The PDK used here is IHP SG13G2 with a modified .lib file: the timing, capacitance and power values were changed, while the .lef, .gds and wire RC files are unchanged. All results below are for the modified .lib, and differ from what the original PDK gives.

--- src/rtl/hps_adapter_util_scfifo.sv ---
// Single-clock show-ahead FIFO built on an MLAB-style storage array.
// Two register stages (memory dout, output register) follow the array, so
// the FIFO holds DEPTH+2 words. On S10 the write data is registered once
// more before it lands in the array, so reads of a fresh word wait one edge.

// Storage: synchronous write, registered read that holds when re=0.
module hps_adapter_util_generic_mlab_sc #(
    parameter int    WIDTH      = 8,
    parameter int    ADDR_WIDTH = 5,
    parameter string FAMILY     = "Other"
) (
    input  logic                  clk,
    input  logic [WIDTH-1:0]      din,
    input  logic [ADDR_WIDTH-1:0] waddr,
    input  logic                  we,
    input  logic                  re,
    input  logic [ADDR_WIDTH-1:0] raddr,
    output logic [WIDTH-1:0]      dout
);
    localparam int DEPTH = 2 ** ADDR_WIDTH;

    logic [WIDTH-1:0]      mem_q [DEPTH];
    logic [WIDTH-1:0]      dout_q;
    logic [WIDTH-1:0]      wr_data;
    logic [ADDR_WIDTH-1:0] wr_addr;
    logic                  wr_en;

    generate
        if (FAMILY == "S10") begin : g_wreg
            logic [WIDTH-1:0]      din_q;
            logic [ADDR_WIDTH-1:0] waddr_q;
            logic                  we_q;
            // S10 input register: write lands in the array one edge late
            always_ff @(posedge clk) begin
                din_q   <= din;
                waddr_q <= waddr;
                we_q    <= we;
            end
            assign wr_data = din_q;
            assign wr_addr = waddr_q;
            assign wr_en   = we_q;
        end else begin : g_wdir
            assign wr_data = din;
            assign wr_addr = waddr;
            assign wr_en   = we;
        end
    endgenerate

    // Array write port
    always_ff @(posedge clk) begin
        if (wr_en) mem_q[wr_addr] <= wr_data;
    end

    // Registered read; dout holds its value while no read is issued
    always_ff @(posedge clk) begin
        if (re) dout_q <= mem_q[raddr];
    end

    assign dout = dout_q;
endmodule

module hps_adapter_util_scfifo #(
    parameter int    WIDTH      = 8,
    parameter int    ADDR_WIDTH = 5,
    parameter string FAMILY     = "Other"
) (
    input  logic                  clk,
    input  logic                  aclr_n,
    input  logic [WIDTH-1:0]      in_data,
    input  logic                  in_valid,
    output logic                  in_ready,
    output logic [WIDTH-1:0]      out_data,
    output logic                  out_valid,
    input  logic                  out_ready,
    output logic [ADDR_WIDTH+1:0] used
);
    localparam int DEPTH  = 2 ** ADDR_WIDTH;
    localparam int CW     = ADDR_WIDTH + 1;
    localparam int UW     = ADDR_WIDTH + 2;
    localparam bit IS_S10 = (FAMILY == "S10");
    localparam logic [ADDR_WIDTH-1:0] PTR_ONE = 1;

    logic [ADDR_WIDTH-1:0] wptr_q, wptr_d, rptr_q, rptr_d;
    logic [CW-1:0]         mem_cnt_q, mem_cnt_d, avail_q, avail_d;
    logic                  s1_v_q, s1_v_d, out_valid_q, out_valid_d;
    logic                  in_ready_q, in_ready_d, wr_pend_q, wr_pend_d;
    logic [WIDTH-1:0]      out_data_q, out_data_d, mem_dout;
    logic [UW-1:0]         used_q, used_d;
    logic                  wr, rd_issue, s1_adv, avail_inc;

    hps_adapter_util_generic_mlab_sc #(
        .WIDTH     (WIDTH),
        .ADDR_WIDTH(ADDR_WIDTH),
        .FAMILY    (FAMILY)
    ) u_mem (
        .clk  (clk),
        .din  (in_data),
        .waddr(wptr_q),
        .we   (wr),
        .re   (rd_issue),
        .raddr(rptr_q),
        .dout (mem_dout)
    );

    // Handshakes, read scheduling and next-state for all counters/stages
    always_comb begin
        wr        = in_valid && in_ready_q;
        s1_adv    = s1_v_q && (!out_valid_q || out_ready);
        // avail lags the array write, so a read never hits a word being written
        rd_issue  = (avail_q != '0) && (!s1_v_q || s1_adv);
        avail_inc = IS_S10 ? wr_pend_q : wr;
        wr_pend_d = IS_S10 && wr;

        wptr_d    = wr       ? wptr_q + PTR_ONE : wptr_q;
        rptr_d    = rd_issue ? rptr_q + PTR_ONE : rptr_q;
        mem_cnt_d = mem_cnt_q + CW'(wr) - CW'(rd_issue);
        avail_d   = avail_q + CW'(avail_inc) - CW'(rd_issue);

        s1_v_d = s1_v_q;
        if (rd_issue)    s1_v_d = 1'b1;
        else if (s1_adv) s1_v_d = 1'b0;

        out_valid_d = out_valid_q;
        out_data_d  = out_data_q;
        if (s1_adv) begin
            out_valid_d = 1'b1;
            out_data_d  = mem_dout;
        end else if (out_valid_q && out_ready) begin
            out_valid_d = 1'b0;
        end

        in_ready_d = mem_cnt_d < CW'(DEPTH);
        used_d     = UW'(mem_cnt_d) + UW'(s1_v_d) + UW'(out_valid_d);
    end

    // State registers; async clear discards everything at once
    always_ff @(posedge clk or negedge aclr_n) begin
        if (!aclr_n) begin
            wptr_q      <= '0;
            rptr_q      <= '0;
            mem_cnt_q   <= '0;
            avail_q     <= '0;
            s1_v_q      <= 1'b0;
            out_valid_q <= 1'b0;
            out_data_q  <= '0;
            in_ready_q  <= 1'b0;
            wr_pend_q   <= 1'b0;
            used_q      <= '0;
        end else begin
            wptr_q      <= wptr_d;
            rptr_q      <= rptr_d;
            mem_cnt_q   <= mem_cnt_d;
            avail_q     <= avail_d;
            s1_v_q      <= s1_v_d;
            out_valid_q <= out_valid_d;
            out_data_q  <= out_data_d;
            in_ready_q  <= in_ready_d;
            wr_pend_q   <= wr_pend_d;
            used_q      <= used_d;
        end
    end

    assign in_ready  = in_ready_q;
    assign out_data  = out_data_q;
    assign out_valid = out_valid_q;
    assign used      = used_q;
endmodule

--- config.mk ---
export PLATFORM = ihp-sg13g2
export DESIGN_NAME = hps_adapter_util_scfifo
export DESIGN_NICKNAME = d
export VERILOG_FILES = /design/src/rtl/hps_adapter_util_scfifo.sv
export SDC_FILE = /design/constraint.sdc
export NUM_CORES = 1
export LEC_CHECK = 0
export ABC_AREA = 0
export BUFFER_PORTS_ARGS = -buffer_cell sg13g2_buf_2
export CAP_MARGIN = 15
export CORE_MARGIN = 20
export CORE_UTILIZATION = 45
export DETAILED_ROUTE_END_ITERATION = 16
export LIB_FILES = /design/modified/sg13g2_stdcell_typ_1p20V_25C.lib
export SLEW_MARGIN = 20
export SYNTH_ARGS = -nofsm -noshare
export SYNTH_HDL_FRONTEND = slang
export SYNTH_SLANG_ARGS = --single-unit
export TNS_END_PERCENT = 50
--- constraint.sdc ---
create_clock -name clk -period 3.4 [get_ports clk]
set_clock_uncertainty 0.05 [all_clocks]
set_input_delay 0.17 -clock clk [delete_from_list [all_inputs] [get_ports clk]]
set_output_delay 0.17 -clock clk [all_outputs]
set_load 0.02 [all_outputs]
--- ihp-sg13g2_excerpts/config.mk ---
# Some lines of ihp-sg13g2/config.mk
# A value set with ?= is a default, which the design's own settings replace.
export DONT_USE_CELLS += \
sg13g2_lgcp_1 \
sg13g2_sighold \
sg13g2_slgcp_1 \
sg13g2_dfrbp_2
export CORE_MARGIN ?= 17.5
export PLACE_DENSITY ?= 0.65
export MIN_ROUTING_LAYER    ?= Metal2
export MAX_ROUTING_LAYER    ?= Metal5
--- ihp-sg13g2_excerpts/tech.lef ---
# Some lines of ihp-sg13g2/lef/sg13g2_tech.lef
LAYER Metal2
  TYPE ROUTING ;
  DIRECTION VERTICAL ;
  PITCH 0.48 ;
  WIDTH 0.20 ;
END Metal2
LAYER Metal3
  TYPE ROUTING ;
  DIRECTION HORIZONTAL ;
  PITCH 0.42 ;
  WIDTH 0.20 ;
END Metal3
LAYER Metal4
  TYPE ROUTING ;
  DIRECTION VERTICAL ;
  PITCH 0.48 ;
  WIDTH 0.20 ;
END Metal4
LAYER Metal5
  TYPE ROUTING ;
  DIRECTION HORIZONTAL ;
  PITCH 0.42 ;
  WIDTH 0.20 ;
END Metal5
# Some lines of ihp-sg13g2/lef/sg13g2_stdcell.lef
SITE CoreSite
  CLASS CORE ;
  SIZE 0.48 BY 3.78 ;
END CoreSite
--- ihp-sg13g2_excerpts/setRC.tcl ---
# Some lines of ihp-sg13g2/setRC.tcl
# kohm/um and pF/um, for estimates until the routed wires are extracted.
set_layer_rc -layer Metal2 -resistance 2.53519E-03 -capacitance 1.69121E-04
set_layer_rc -layer Metal3 -resistance 1.54329E-03 -capacitance 1.82832E-04
set_layer_rc -layer Metal4 -resistance 6.31424E-04 -capacitance 1.66454E-04
set_layer_rc -layer Metal5 -resistance 6.84051E-04 -capacitance 8.57431E-05
set_wire_rc -signal -resistance 2.07259E-03 -capacitance 1.73072E-04
set_wire_rc -clock -resistance 2.48603E-03 -capacitance 1.44812E-04
--- ihp-sg13g2_excerpts/modified/cells.lib ---
/* modified .lib (not the original values) */
/* Excerpt of the modified library that the flow read. It holds, for a selection of cell families,
   the type with the most instances after synthesis. It also covers part of the worst setup path
   after layout. Delay tables are given for some arcs of that path, cut to the rows and columns near
   its slews and loads. Of an arc's conditions, only those that set its delay on the path are kept.
   Further tables are examples, with their first few index points only. Other cells, attributes and
   tables are omitted. */
/* /design/modified/sg13g2_stdcell_typ_1p20V_25C.lib (modified) */
library (sg13g2_stdcell_typ_1p20V_25C) {
  delay_model : table_lookup;
  capacitive_load_unit (1,pf);
  leakage_power_unit : "1pW";
  time_unit : "1ns";
  voltage_unit : "1V";
  input_threshold_pct_fall : 50;
  input_threshold_pct_rise : 50;
  nom_voltage : 1.2;
  output_threshold_pct_fall : 50;
  output_threshold_pct_rise : 50;
  slew_lower_threshold_pct_fall : 20;
  slew_lower_threshold_pct_rise : 20;
  slew_upper_threshold_pct_fall : 80;
  slew_upper_threshold_pct_rise : 80;
  power_lut_template (POWER_7x7ds1) {
    variable_1 : input_transition_time;
    variable_2 : total_output_net_capacitance;
  }
  lu_table_template (TIMING_DELAY_7x7ds1) {
    variable_1 : input_net_transition;
    variable_2 : total_output_net_capacitance;
  }
  power_lut_template (passive_POWER_7x1ds1) {
    variable_1 : input_transition_time;
  }
  cell (sg13g2_a21oi_1) {
    area : 9.072;
    cell_leakage_power : 90.4368;
    pin (Y) {
      direction : "output";
      function : "!((A1*A2)+B1)";
      max_capacitance : 0.3;
      timing () {
        related_pin : "A1";
        timing_sense : negative_unate;
        timing_type : combinational;
        cell_rise (TIMING_DELAY_7x7ds1) {
          index_1 ("0.0186, 0.0966");
          index_2 ("0.001, 0.0234, 0.039");
          values ( \
            "0.0356518, 0.135814, 0.204239", \
            "0.0552123, 0.160483, 0.22923" \
          );
        }
      }
    }
    pin (A1) {
      direction : "input";
      capacitance : 0.00409893;
      rise_capacitance : 0.00406085;
      fall_capacitance : 0.00413701;
    }
    pin (A2) {
      direction : "input";
      capacitance : 0.00414731;
      rise_capacitance : 0.00421032;
      fall_capacitance : 0.0040843;
    }
    pin (B1) {
      direction : "input";
      capacitance : 0.00391447;
      rise_capacitance : 0.00401037;
      fall_capacitance : 0.00381859;
    }
  }
  cell (sg13g2_and2_1) {
    area : 9.072;
    cell_leakage_power : 99.0792;
    pin (X) {
      direction : "output";
      function : "(A*B)";
      max_capacitance : 0.3;
      timing () {
        related_pin : "B";
        timing_sense : positive_unate;
        timing_type : combinational;
        cell_rise (TIMING_DELAY_7x7ds1) {
          index_1 ("0.0186, 0.0966");
          index_2 ("0.0234, 0.039, 0.0648");
          values ( \
            "0.136913, 0.179631, 0.249815", \
            "0.167986, 0.210759, 0.280971" \
          );
        }
      }
    }
    pin (A) {
      direction : "input";
      capacitance : 0.00254256;
      rise_capacitance : 0.00254437;
      fall_capacitance : 0.00254074;
    }
    pin (B) {
      direction : "input";
      capacitance : 0.00253612;
      rise_capacitance : 0.0025895;
      fall_capacitance : 0.00248274;
    }
  }
  cell (sg13g2_buf_1) {
    area : 7.2576;
    cell_leakage_power : 57.3648;
    pin (X) {
      direction : "output";
      function : "A";
      max_capacitance : 0.3;
      timing () {
        related_pin : "A";
        timing_sense : positive_unate;
        timing_type : combinational;
        cell_rise (TIMING_DELAY_7x7ds1) {
          index_1 ("0.0186, 0.0966, 0.174");
          index_2 ("0.001, 0.0234, 0.039");
          values ( \
            "0.0417488, 0.0968646, 0.133468", \
            "0.0696984, 0.125352, 0.162015", \
            "0.0871819, 0.143454, 0.180048" \
          );
        }
      }
      internal_power () {
        related_pin : "A";
        rise_power (POWER_7x7ds1) {
          index_1 ("0.0186, 0.0966, 0.174");
          index_2 ("0.001, 0.0234");
          values ( \
            "0.0068573, 0.0073493", \
            "0.00653166, 0.00693493", \
            "0.00657725, 0.00687308" \
          );
        }
      }
    }
    pin (A) {
      direction : "input";
      capacitance : 0.00321401;
      rise_capacitance : 0.00325568;
      fall_capacitance : 0.00317235;
    }
  }
  cell (sg13g2_dfrbpq_1) {
    area : 48.9888;
    cell_leakage_power : 413.518;
    pin (Q) {
      direction : "output";
      function : "IQ";
      max_capacitance : 0.3;
      timing () {
        related_pin : "CLK";
        timing_sense : non_unate;
        timing_type : rising_edge;
        cell_rise (TIMING_DELAY_7x7ds1) {
          index_1 ("0.0186, 0.0966, 0.174");
          index_2 ("0.001, 0.0234");
          values ( \
            "0.142244, 0.201616", \
            "0.176434, 0.236329", \
            "0.199792, 0.259578" \
          );
        }
      }
    }
    pin (CLK) {
      direction : "input";
      capacitance : 0.00335131;
      rise_capacitance : 0.00359291;
      fall_capacitance : 0.00306944;
      internal_power () {
        rise_power (passive_POWER_7x1ds1) {
          index_1 ("0.0186, 0.0966, 0.174");
          values ( \
            "0.00950025, 0.00916803, 0.00919073" \
          );
        }
      }
    }
    pin (D) {
      direction : "input";
      capacitance : 0.00171774;
      rise_capacitance : 0.00170553;
      fall_capacitance : 0.00172996;
    }
    pin (RESET_B) {
      direction : "input";
      capacitance : 0.00615486;
      rise_capacitance : 0.00616687;
      fall_capacitance : 0.00614484;
    }
    ff (IQ,IQN) {
      clear : "RESET_B'";
      clocked_on : "CLK";
      next_state : "D";
    }
  }
  cell (sg13g2_inv_1) {
    area : 5.4432;
    cell_leakage_power : 52.9227;
    pin (Y) {
      direction : "output";
      function : "!(A)";
      max_capacitance : 0.3;
      timing () {
        related_pin : "A";
        timing_sense : negative_unate;
        timing_type : combinational;
        cell_rise (TIMING_DELAY_7x7ds1) {
          index_1 ("0.0186, 0.0966, 0.174");
          index_2 ("0.001, 0.0234");
          values ( \
            "0.0160405, 0.0662196", \
            "0.0310701, 0.0993556", \
            "0.0385783, 0.125603" \
          );
        }
      }
    }
    pin (A) {
      direction : "input";
      capacitance : 0.00283878;
      rise_capacitance : 0.00289001;
      fall_capacitance : 0.00278755;
    }
  }
  cell (sg13g2_mux2_1) {
    area : 18.144;
    cell_leakage_power : 246.339;
    pin (X) {
      direction : "output";
      function : "(!S*A0)+(S*A1)";
      max_capacitance : 0.3;
      timing () {
        related_pin : "S";
        timing_sense : negative_unate;
        timing_type : combinational;
        when : "(A0 * !A1)";
        cell_fall (TIMING_DELAY_7x7ds1) {
          index_1 ("0.6408, 1.263, 2.5074");
          index_2 ("0.001, 0.0234");
          values ( \
            "0.284522, 0.354487", \
            "0.350052, 0.420779", \
            "0.437711, 0.510194" \
          );
        }
      }
      internal_power () {
        related_pin : "S";
        rise_power (POWER_7x7ds1) {
          index_1 ("0.0186, 0.0966, 0.174");
          index_2 ("0.001, 0.0234, 0.039");
          values ( \
            "0.00925831, 0.00964652, 0.00967457", \
            "0.00916514, 0.00953366, 0.00959323", \
            "0.00913331, 0.00942962, 0.00949246" \
          );
        }
      }
    }
    pin (A0) {
      direction : "input";
      capacitance : 0.00422644;
      rise_capacitance : 0.00429098;
      fall_capacitance : 0.00416188;
    }
    pin (A1) {
      direction : "input";
      capacitance : 0.00438461;
      rise_capacitance : 0.00444889;
      fall_capacitance : 0.00432033;
    }
    pin (S) {
      direction : "input";
      capacitance : 0.00767647;
      rise_capacitance : 0.00774682;
      fall_capacitance : 0.00760613;
    }
  }
  cell (sg13g2_nand2_1) {
    area : 7.2576;
    cell_leakage_power : 42.2477;
    pin (Y) {
      direction : "output";
      function : "!(A*B)";
      max_capacitance : 0.3;
      timing () {
        related_pin : "B";
        timing_sense : negative_unate;
        timing_type : combinational;
        cell_fall (TIMING_DELAY_7x7ds1) {
          index_1 ("0.0966, 0.174");
          index_2 ("0.001, 0.0234");
          values ( \
            "0.0388014, 0.107289", \
            "0.0480813, 0.127633" \
          );
        }
      }
    }
    pin (A) {
      direction : "input";
      capacitance : 0.00409802;
      rise_capacitance : 0.00415725;
      fall_capacitance : 0.00403879;
    }
    pin (B) {
      direction : "input";
      capacitance : 0.00422893;
      rise_capacitance : 0.00439636;
      fall_capacitance : 0.00406148;
    }
  }
  cell (sg13g2_nor2_1) {
    area : 7.2576;
    cell_leakage_power : 75.4604;
    pin (Y) {
      direction : "output";
      function : "!(A+B)";
      max_capacitance : 0.3;
    }
    pin (A) {
      direction : "input";
      capacitance : 0.00453061;
      rise_capacitance : 0.00448815;
      fall_capacitance : 0.00457308;
    }
    pin (B) {
      direction : "input";
      capacitance : 0.0043494;
      rise_capacitance : 0.00445923;
      fall_capacitance : 0.00423956;
    }
  }
  cell (sg13g2_nor4_1) {
    area : 10.8864;
    pin (Y) {
      direction : "output";
      function : "!(A+B+C+D)";
      max_capacitance : 0.3;
      timing () {
        related_pin : "D";
        timing_sense : negative_unate;
        timing_type : combinational;
        cell_rise (TIMING_DELAY_7x7ds1) {
          index_1 ("0.0966, 0.174, 0.3294, 0.6408");
          index_2 ("0.039, 0.0648, 0.108, 0.18");
          values ( \
            "0.379793, 0.589539, 0.939621, 1.52269", \
            "0.398386, 0.608147, 0.958576, 1.54143", \
            "0.438984, 0.648243, 0.998237, 1.58182", \
            "0.519436, 0.732959, 1.08258, 1.6655" \
          );
        }
      }
    }
    pin (A) {
      direction : "input";
      capacitance : 0.00445026;
      rise_capacitance : 0.00439908;
      fall_capacitance : 0.00450142;
    }
    pin (B) {
      direction : "input";
      capacitance : 0.00447447;
      rise_capacitance : 0.00446087;
      fall_capacitance : 0.00448806;
    }
    pin (C) {
      direction : "input";
      capacitance : 0.00442877;
      rise_capacitance : 0.00444939;
      fall_capacitance : 0.00440814;
    }
    pin (D) {
      direction : "input";
      capacitance : 0.00422056;
      rise_capacitance : 0.00435745;
      fall_capacitance : 0.00408369;
    }
  }
  cell (sg13g2_o21ai_1) {
    area : 9.072;
    cell_leakage_power : 64.5864;
    pin (Y) {
      direction : "output";
      function : "!((A1+A2)*B1)";
      max_capacitance : 0.3;
      timing () {
        related_pin : "A1";
        timing_sense : negative_unate;
        timing_type : combinational;
        cell_rise (TIMING_DELAY_7x7ds1) {
          index_1 ("0.0186, 0.0966");
          index_2 ("0.001, 0.0234, 0.039");
          values ( \
            "0.0648363, 0.216918, 0.321054", \
            "0.0924879, 0.248351, 0.352762" \
          );
        }
      }
    }
    pin (A1) {
      direction : "input";
      capacitance : 0.00461902;
      rise_capacitance : 0.00474593;
      fall_capacitance : 0.00449212;
    }
    pin (A2) {
      direction : "input";
      capacitance : 0.00457662;
      rise_capacitance : 0.00483273;
      fall_capacitance : 0.00432051;
    }
    pin (B1) {
      direction : "input";
      capacitance : 0.00439719;
      rise_capacitance : 0.00452048;
      fall_capacitance : 0.00427391;
    }
  }
  cell (sg13g2_or2_1) {
    area : 9.072;
    cell_leakage_power : 70.0859;
    pin (X) {
      direction : "output";
      function : "(A+B)";
      max_capacitance : 0.3;
      timing () {
        related_pin : "B";
        timing_sense : positive_unate;
        timing_type : combinational;
        cell_fall (TIMING_DELAY_7x7ds1) {
          index_1 ("0.0186, 0.0966");
          index_2 ("0.039, 0.0648");
          values ( \
            "0.199717, 0.261888", \
            "0.235188, 0.297142" \
          );
        }
      }
    }
    pin (A) {
      direction : "input";
      capacitance : 0.00340687;
      rise_capacitance : 0.00339383;
      fall_capacitance : 0.0034199;
    }
    pin (B) {
      direction : "input";
      capacitance : 0.00317003;
      rise_capacitance : 0.00324156;
      fall_capacitance : 0.00309847;
    }
  }
  cell (sg13g2_tiehi) {
    area : 7.2576;
    cell_leakage_power : 31.3557;
    pin (L_HI) {
      direction : "output";
      function : "1";
    }
  }
  cell (sg13g2_xnor2_1) {
    area : 14.5152;
    cell_leakage_power : 103.227;
    pin (Y) {
      direction : "output";
      function : "!(A^B)";
      max_capacitance : 0.3;
      timing () {
        related_pin : "A";
        timing_sense : non_unate;
        timing_type : combinational;
        cell_rise (TIMING_DELAY_7x7ds1) {
          index_1 ("0.0186, 0.0966");
          index_2 ("0.001, 0.0234, 0.039");
          values ( \
            "0.0516763, 0.177094, 0.26253", \
            "0.0778409, 0.207654, 0.293435" \
          );
        }
      }
    }
    pin (A) {
      direction : "input";
      capacitance : 0.00657749;
      rise_capacitance : 0.00661633;
      fall_capacitance : 0.00653866;
    }
    pin (B) {
      direction : "input";
      capacitance : 0.00595332;
      rise_capacitance : 0.00597824;
      fall_capacitance : 0.0059284;
    }
  }
}
# results with the modified .lib
# ---- Use of the excerpt's cells after synthesis
# lib_cell n area_um2
set synth_cells_by_type {}
lappend synth_cells_by_type {dfrbpq_1 304 14892.6}
lappend synth_cells_by_type {mux2_1 270 4898.9}
lappend synth_cells_by_type {buf_1 83 602.4}
lappend synth_cells_by_type {nor2_1 45 326.6}
lappend synth_cells_by_type {a21oi_1 33 299.4}
lappend synth_cells_by_type {xnor2_1 24 348.4}
lappend synth_cells_by_type {nand2_1 18 130.6}
lappend synth_cells_by_type {and2_1 8 72.6}
lappend synth_cells_by_type {o21ai_1 7 63.5}
lappend synth_cells_by_type {nor4_1 5 54.4}
lappend synth_cells_by_type {inv_1 5 27.2}
lappend synth_cells_by_type {or2_1 4 36.3}
lappend synth_cells_by_type {tiehi 1 7.3}
lappend synth_cells_by_type {{types not in the excerpt (19)} 158 3757.4}
lappend synth_cells_by_type {{all cells} 965 25517.5}

# ---- Slew, load and delay along the final worst setup path
# With extracted wires. A load is pins plus wire; the timer also models wire resistance, so a delay can differ from the table's value at that load.
dict set report layout_path_start {
  kind {register to register}
  launch_clock_arrival_ns 0.2879
}
# lib_cell arc edge_in_out wire_delay_in_ns input_slew_ns fanout load_cap_pF arc_delay_ns t_out_ns
set layout_path_arcs {}
lappend layout_path_arcs {dfrbpq_1 CLK->Q rise->rise 0.0000 0.0225 4 0.0181 0.1892 0.4771}
lappend layout_path_arcs {and2_1 B->X rise->rise 0.0002 0.0739 4 0.0283 0.1720 0.6493}
lappend layout_path_arcs {nand2_1 B->Y rise->fall 0.0008 0.1200 2 0.0116 0.0757 0.7258}
lappend layout_path_arcs {or2_1 B->X fall->fall 0.0001 0.0561 8 0.0599 0.2657 0.9916}
lappend layout_path_arcs {nor4_1 D->Y fall->rise 0.0022 0.2069 8 0.0831 0.7634 1.7572}
lappend layout_path_arcs {mux2_1 S->X rise->fall 0.0019 0.9634 1 0.0047 0.3301 2.0892}
dict set report layout_capture {
  arrival_ns 2.0892
  t_required_ns 3.5213
  slack_ns 1.4320
}

# results with the modified .lib
==> reports/summary.txt <==
Status - completed
DRC - 0
CORE AREA - 0.0557 mm²
Least-Margin Pin Slew - 0.963 ns
Final hold slack - 0.0510 ns
Cell at the slowest stage of the critical path - nor4_1
Flops & latches, synth - 304
TNS Setup - 0 ns
CP bufs+invs - 0
GPL Wtd Cong - 0.476
RR Endpoint - u_mem.mem_q[1][7]
CP Class - reg -> reg
Die area - 0.0774 mm²
TritonCTS clock tree - built
Syn_area_per_cell - 26.4 µm²
Main combinational cell family by area after synthesis - multiplexers
Setup slack, reg-to-reg - 1.43 ns
Distinct cells, synth - 32
Cell breakdown of the critical path - and2_1, nand2_1, or2_1, nor4_1, mux2_1
DR WL/cell - 34.2 µm
Via count - 7854
Vias in the first global route - 8761
Top Ports - 29
Hold path cells - 2
Placed cell count - 1229
Min-delay src - in_data[2]
CTS buffer count - 47
First DRT Iteration DRCs - 307
# rows - 62
Total Nets Final - 1291
Worst-case hold path end point - u_mem.mem_q[10][2]
Metal4 wire len - 660 µm
Slew HR - 61.6%
Die Y - 278 µm
Pre-Repair DR Iteration Count - 4
Metal3 routed WL - 20700 µm
Clk buf depth - 3
Sequential area share after synthesis - 58.4%
Antenna violations before repair - 0
Initial Util - 45.8%
Final Hold Fails - 0
Final wirelength - 43800 µm
Top cell family by delay on the critical path - simple AND/OR/NAND/NOR gates
Critical Path Max Stage Delay - 0.76 ns
RSZ-0062 raised after global routing - false
Multiplexer share of the synthesized area - 30.5%
Fmax - 508 MHz
Power per cell area - 469 mW/mm²
Via density - 6.14
GRT Total Usage - 7.47%
Die Width - 278 µm
First-pass GRT wire length - 65700 µm
Post-synthesis simple-gate area fraction - 4.13%
Hold Crit Class - in -> reg
Startpoint types - flop
GRT Residual Overflow - 0
Compound-Gate Fraction of Synth Area - 1.80%
Max FO, Critical Path - 8
Root Driver - buf_8
Max-Cap Viols - 0
I/O Buffers - 28
Post-DRT Antenna Nets - 0
Mapped Area - 0.0255 mm²
Max-fanout violation count - 0
Clock Sinks - 304
H-tree levels - 3
Critical Path RT - 3.52 ns
Ant diodes - 0
Crit path arrival time - 2.09 ns
Commonest non-fill, non-tap cell in the layout - dfrbpq_1
Reg2reg path depth - 5
Crit path time final - 1.97 ns
Final Util - 52.9%
R2r startpoint - in_ready
Crit end category - flop
N_taps - 0
P_leak - 1080 nW
Most frequent cells in the layout - dfrbpq_1 (304), mux2_1 (270), tiehi (264)
Max Transition Viols Final - 0
Yosys Warn Count - 1
Top sig layer - Metal5
Area growth syn-to-layout - 15.4%
Layout cell share with drive strength beyond 1 - 6.33%
Post-route clock period utilization - 57.9%
Clk Latency, worst-skew pair - 0.29 ns
Reg clk slew, reported paths - 0.02 ns
Final setup violation count - 0
Xor/xnor cell area share of the yosys netlist - 1.76%
Post-Synthesis Cells - 965
HPWL after DPL - 31900 µm
Fin cells - 1279
Largest net degree at the start of global routing - 9
Metal2 wire length - 22400 µm
Peak supply drop - 7670 µV
-- how the worst max path moves through the flow --
stage | startpoint | slack, ns | cells past startpoint | endpoint
after floorplan | in_ready | 2.03 | 8 | u_mem.mem_q[25][0]
after CTS | in_ready | 1.45 | 5 | u_mem.mem_q[1][7]
after global routing | in_ready | 1.36 | 5 | u_mem.mem_q[1][7]
after global placement | in_valid | 1.45 | 6 | u_mem.mem_q[1][1]
final | in_ready | 1.43 | 5 | u_mem.mem_q[1][7]
after detailed placement | in_valid | 1.44 | 6 | u_mem.mem_q[1][7]
-- metal layers --
layer   vias up  GRT usage (%)
Metal1     4158              -
Metal2     3607           17.4
Metal3       87           12.7
Metal4        2          0.201
Metal5        -              0
-- stage by stage --
| step | total power, mW | worst slack [ns] | cell area, µm² |
|---|---|---|---|
| final | 13.8 | 1.43 | 29500 |
| after global routing | 14.3 | 1.36 | 29500 |
| after CTS | 13.9 | 1.45 | 29500 |
| after detailed placement | 10.3 | 1.44 | 27400 |
| after global placement | 10.3 | 1.45 | 27400 |
| after floorplan | 9.50 | 2.03 | 27400 |
-- flip-flops by register name, summed over array words and instances, names as in the netlist --
name	count
mem_cnt_q	6
rptr_q	5
u_mem.dout	8
wptr_q	5
s1_v_q	1
out_data	8
avail_q	6
in_ready	1
used	7
out_valid	1
u_mem.mem_q	256
-- cells in the mapped netlist (all sizes together) --
library cell / count / share of area (%)
tiehi: 1 / 0.028
mux4: 75 / 11
buf: 106 / 3.3
mux2: 271 / 19
and2: 8 / 0.28
dfrbpq: 304 / 58
nand4: 1 / 0.043
inv: 5 / 0.11
o21ai: 7 / 0.25
nor3: 3 / 0.11
nand2b: 5 / 0.18
nand3b: 2 / 0.10
nor4: 5 / 0.21
nand2: 18 / 0.51
a221oi: 2 / 0.11
or3: 2 / 0.10
a22oi: 5 / 0.21
or4: 1 / 0.057
a21oi: 33 / 1.2
and4: 1 / 0.057
nor2b: 18 / 0.64
or2: 4 / 0.14
nor2: 45 / 1.3
and3: 2 / 0.10
nand3: 9 / 0.32
xor2: 7 / 0.40
a21o: 1 / 0.050
xnor2: 24 / 1.4
-- power breakdown --
| group | internal (mW) | total (mW) | switching (mW) |
|---|---|---|---|
| logic | 2.11 | 3.60 | 1.48 |
| registers | 5.90 | 6.67 | 0.774 |
| clock network | 2.28 | 3.54 | 1.25 |
| total | 10.3 | 13.8 | 3.51 |
-- timing repair --
action | in CTS | in global routing
hold endpoints to repair | 2 | 0
gates resized for setup | 0 | 0
setup buffers | 0 | 0
setup endpoints to repair | 0 | 0
hold buffers | 1 | 0
-- area by class of cell --
cell class	count	area, µm²
fillers	2823	26200
flip-flops and latches	304	14900
tie cells	264	1920
multi-input cells	549	9740
inverters	5	27.2
repair buffers	108	849
clock buffers	49	2030
-- cells by family (layout without fill, tap and decap cells) --
family	Yosys count	after routing
simple gates	124	124
other cells	1	264
buf+inv	111	162
compound gates	48	48
xor+xnor	31	31
flops	304	304
mux	346	346
Power figures use the tool's default switching activity.
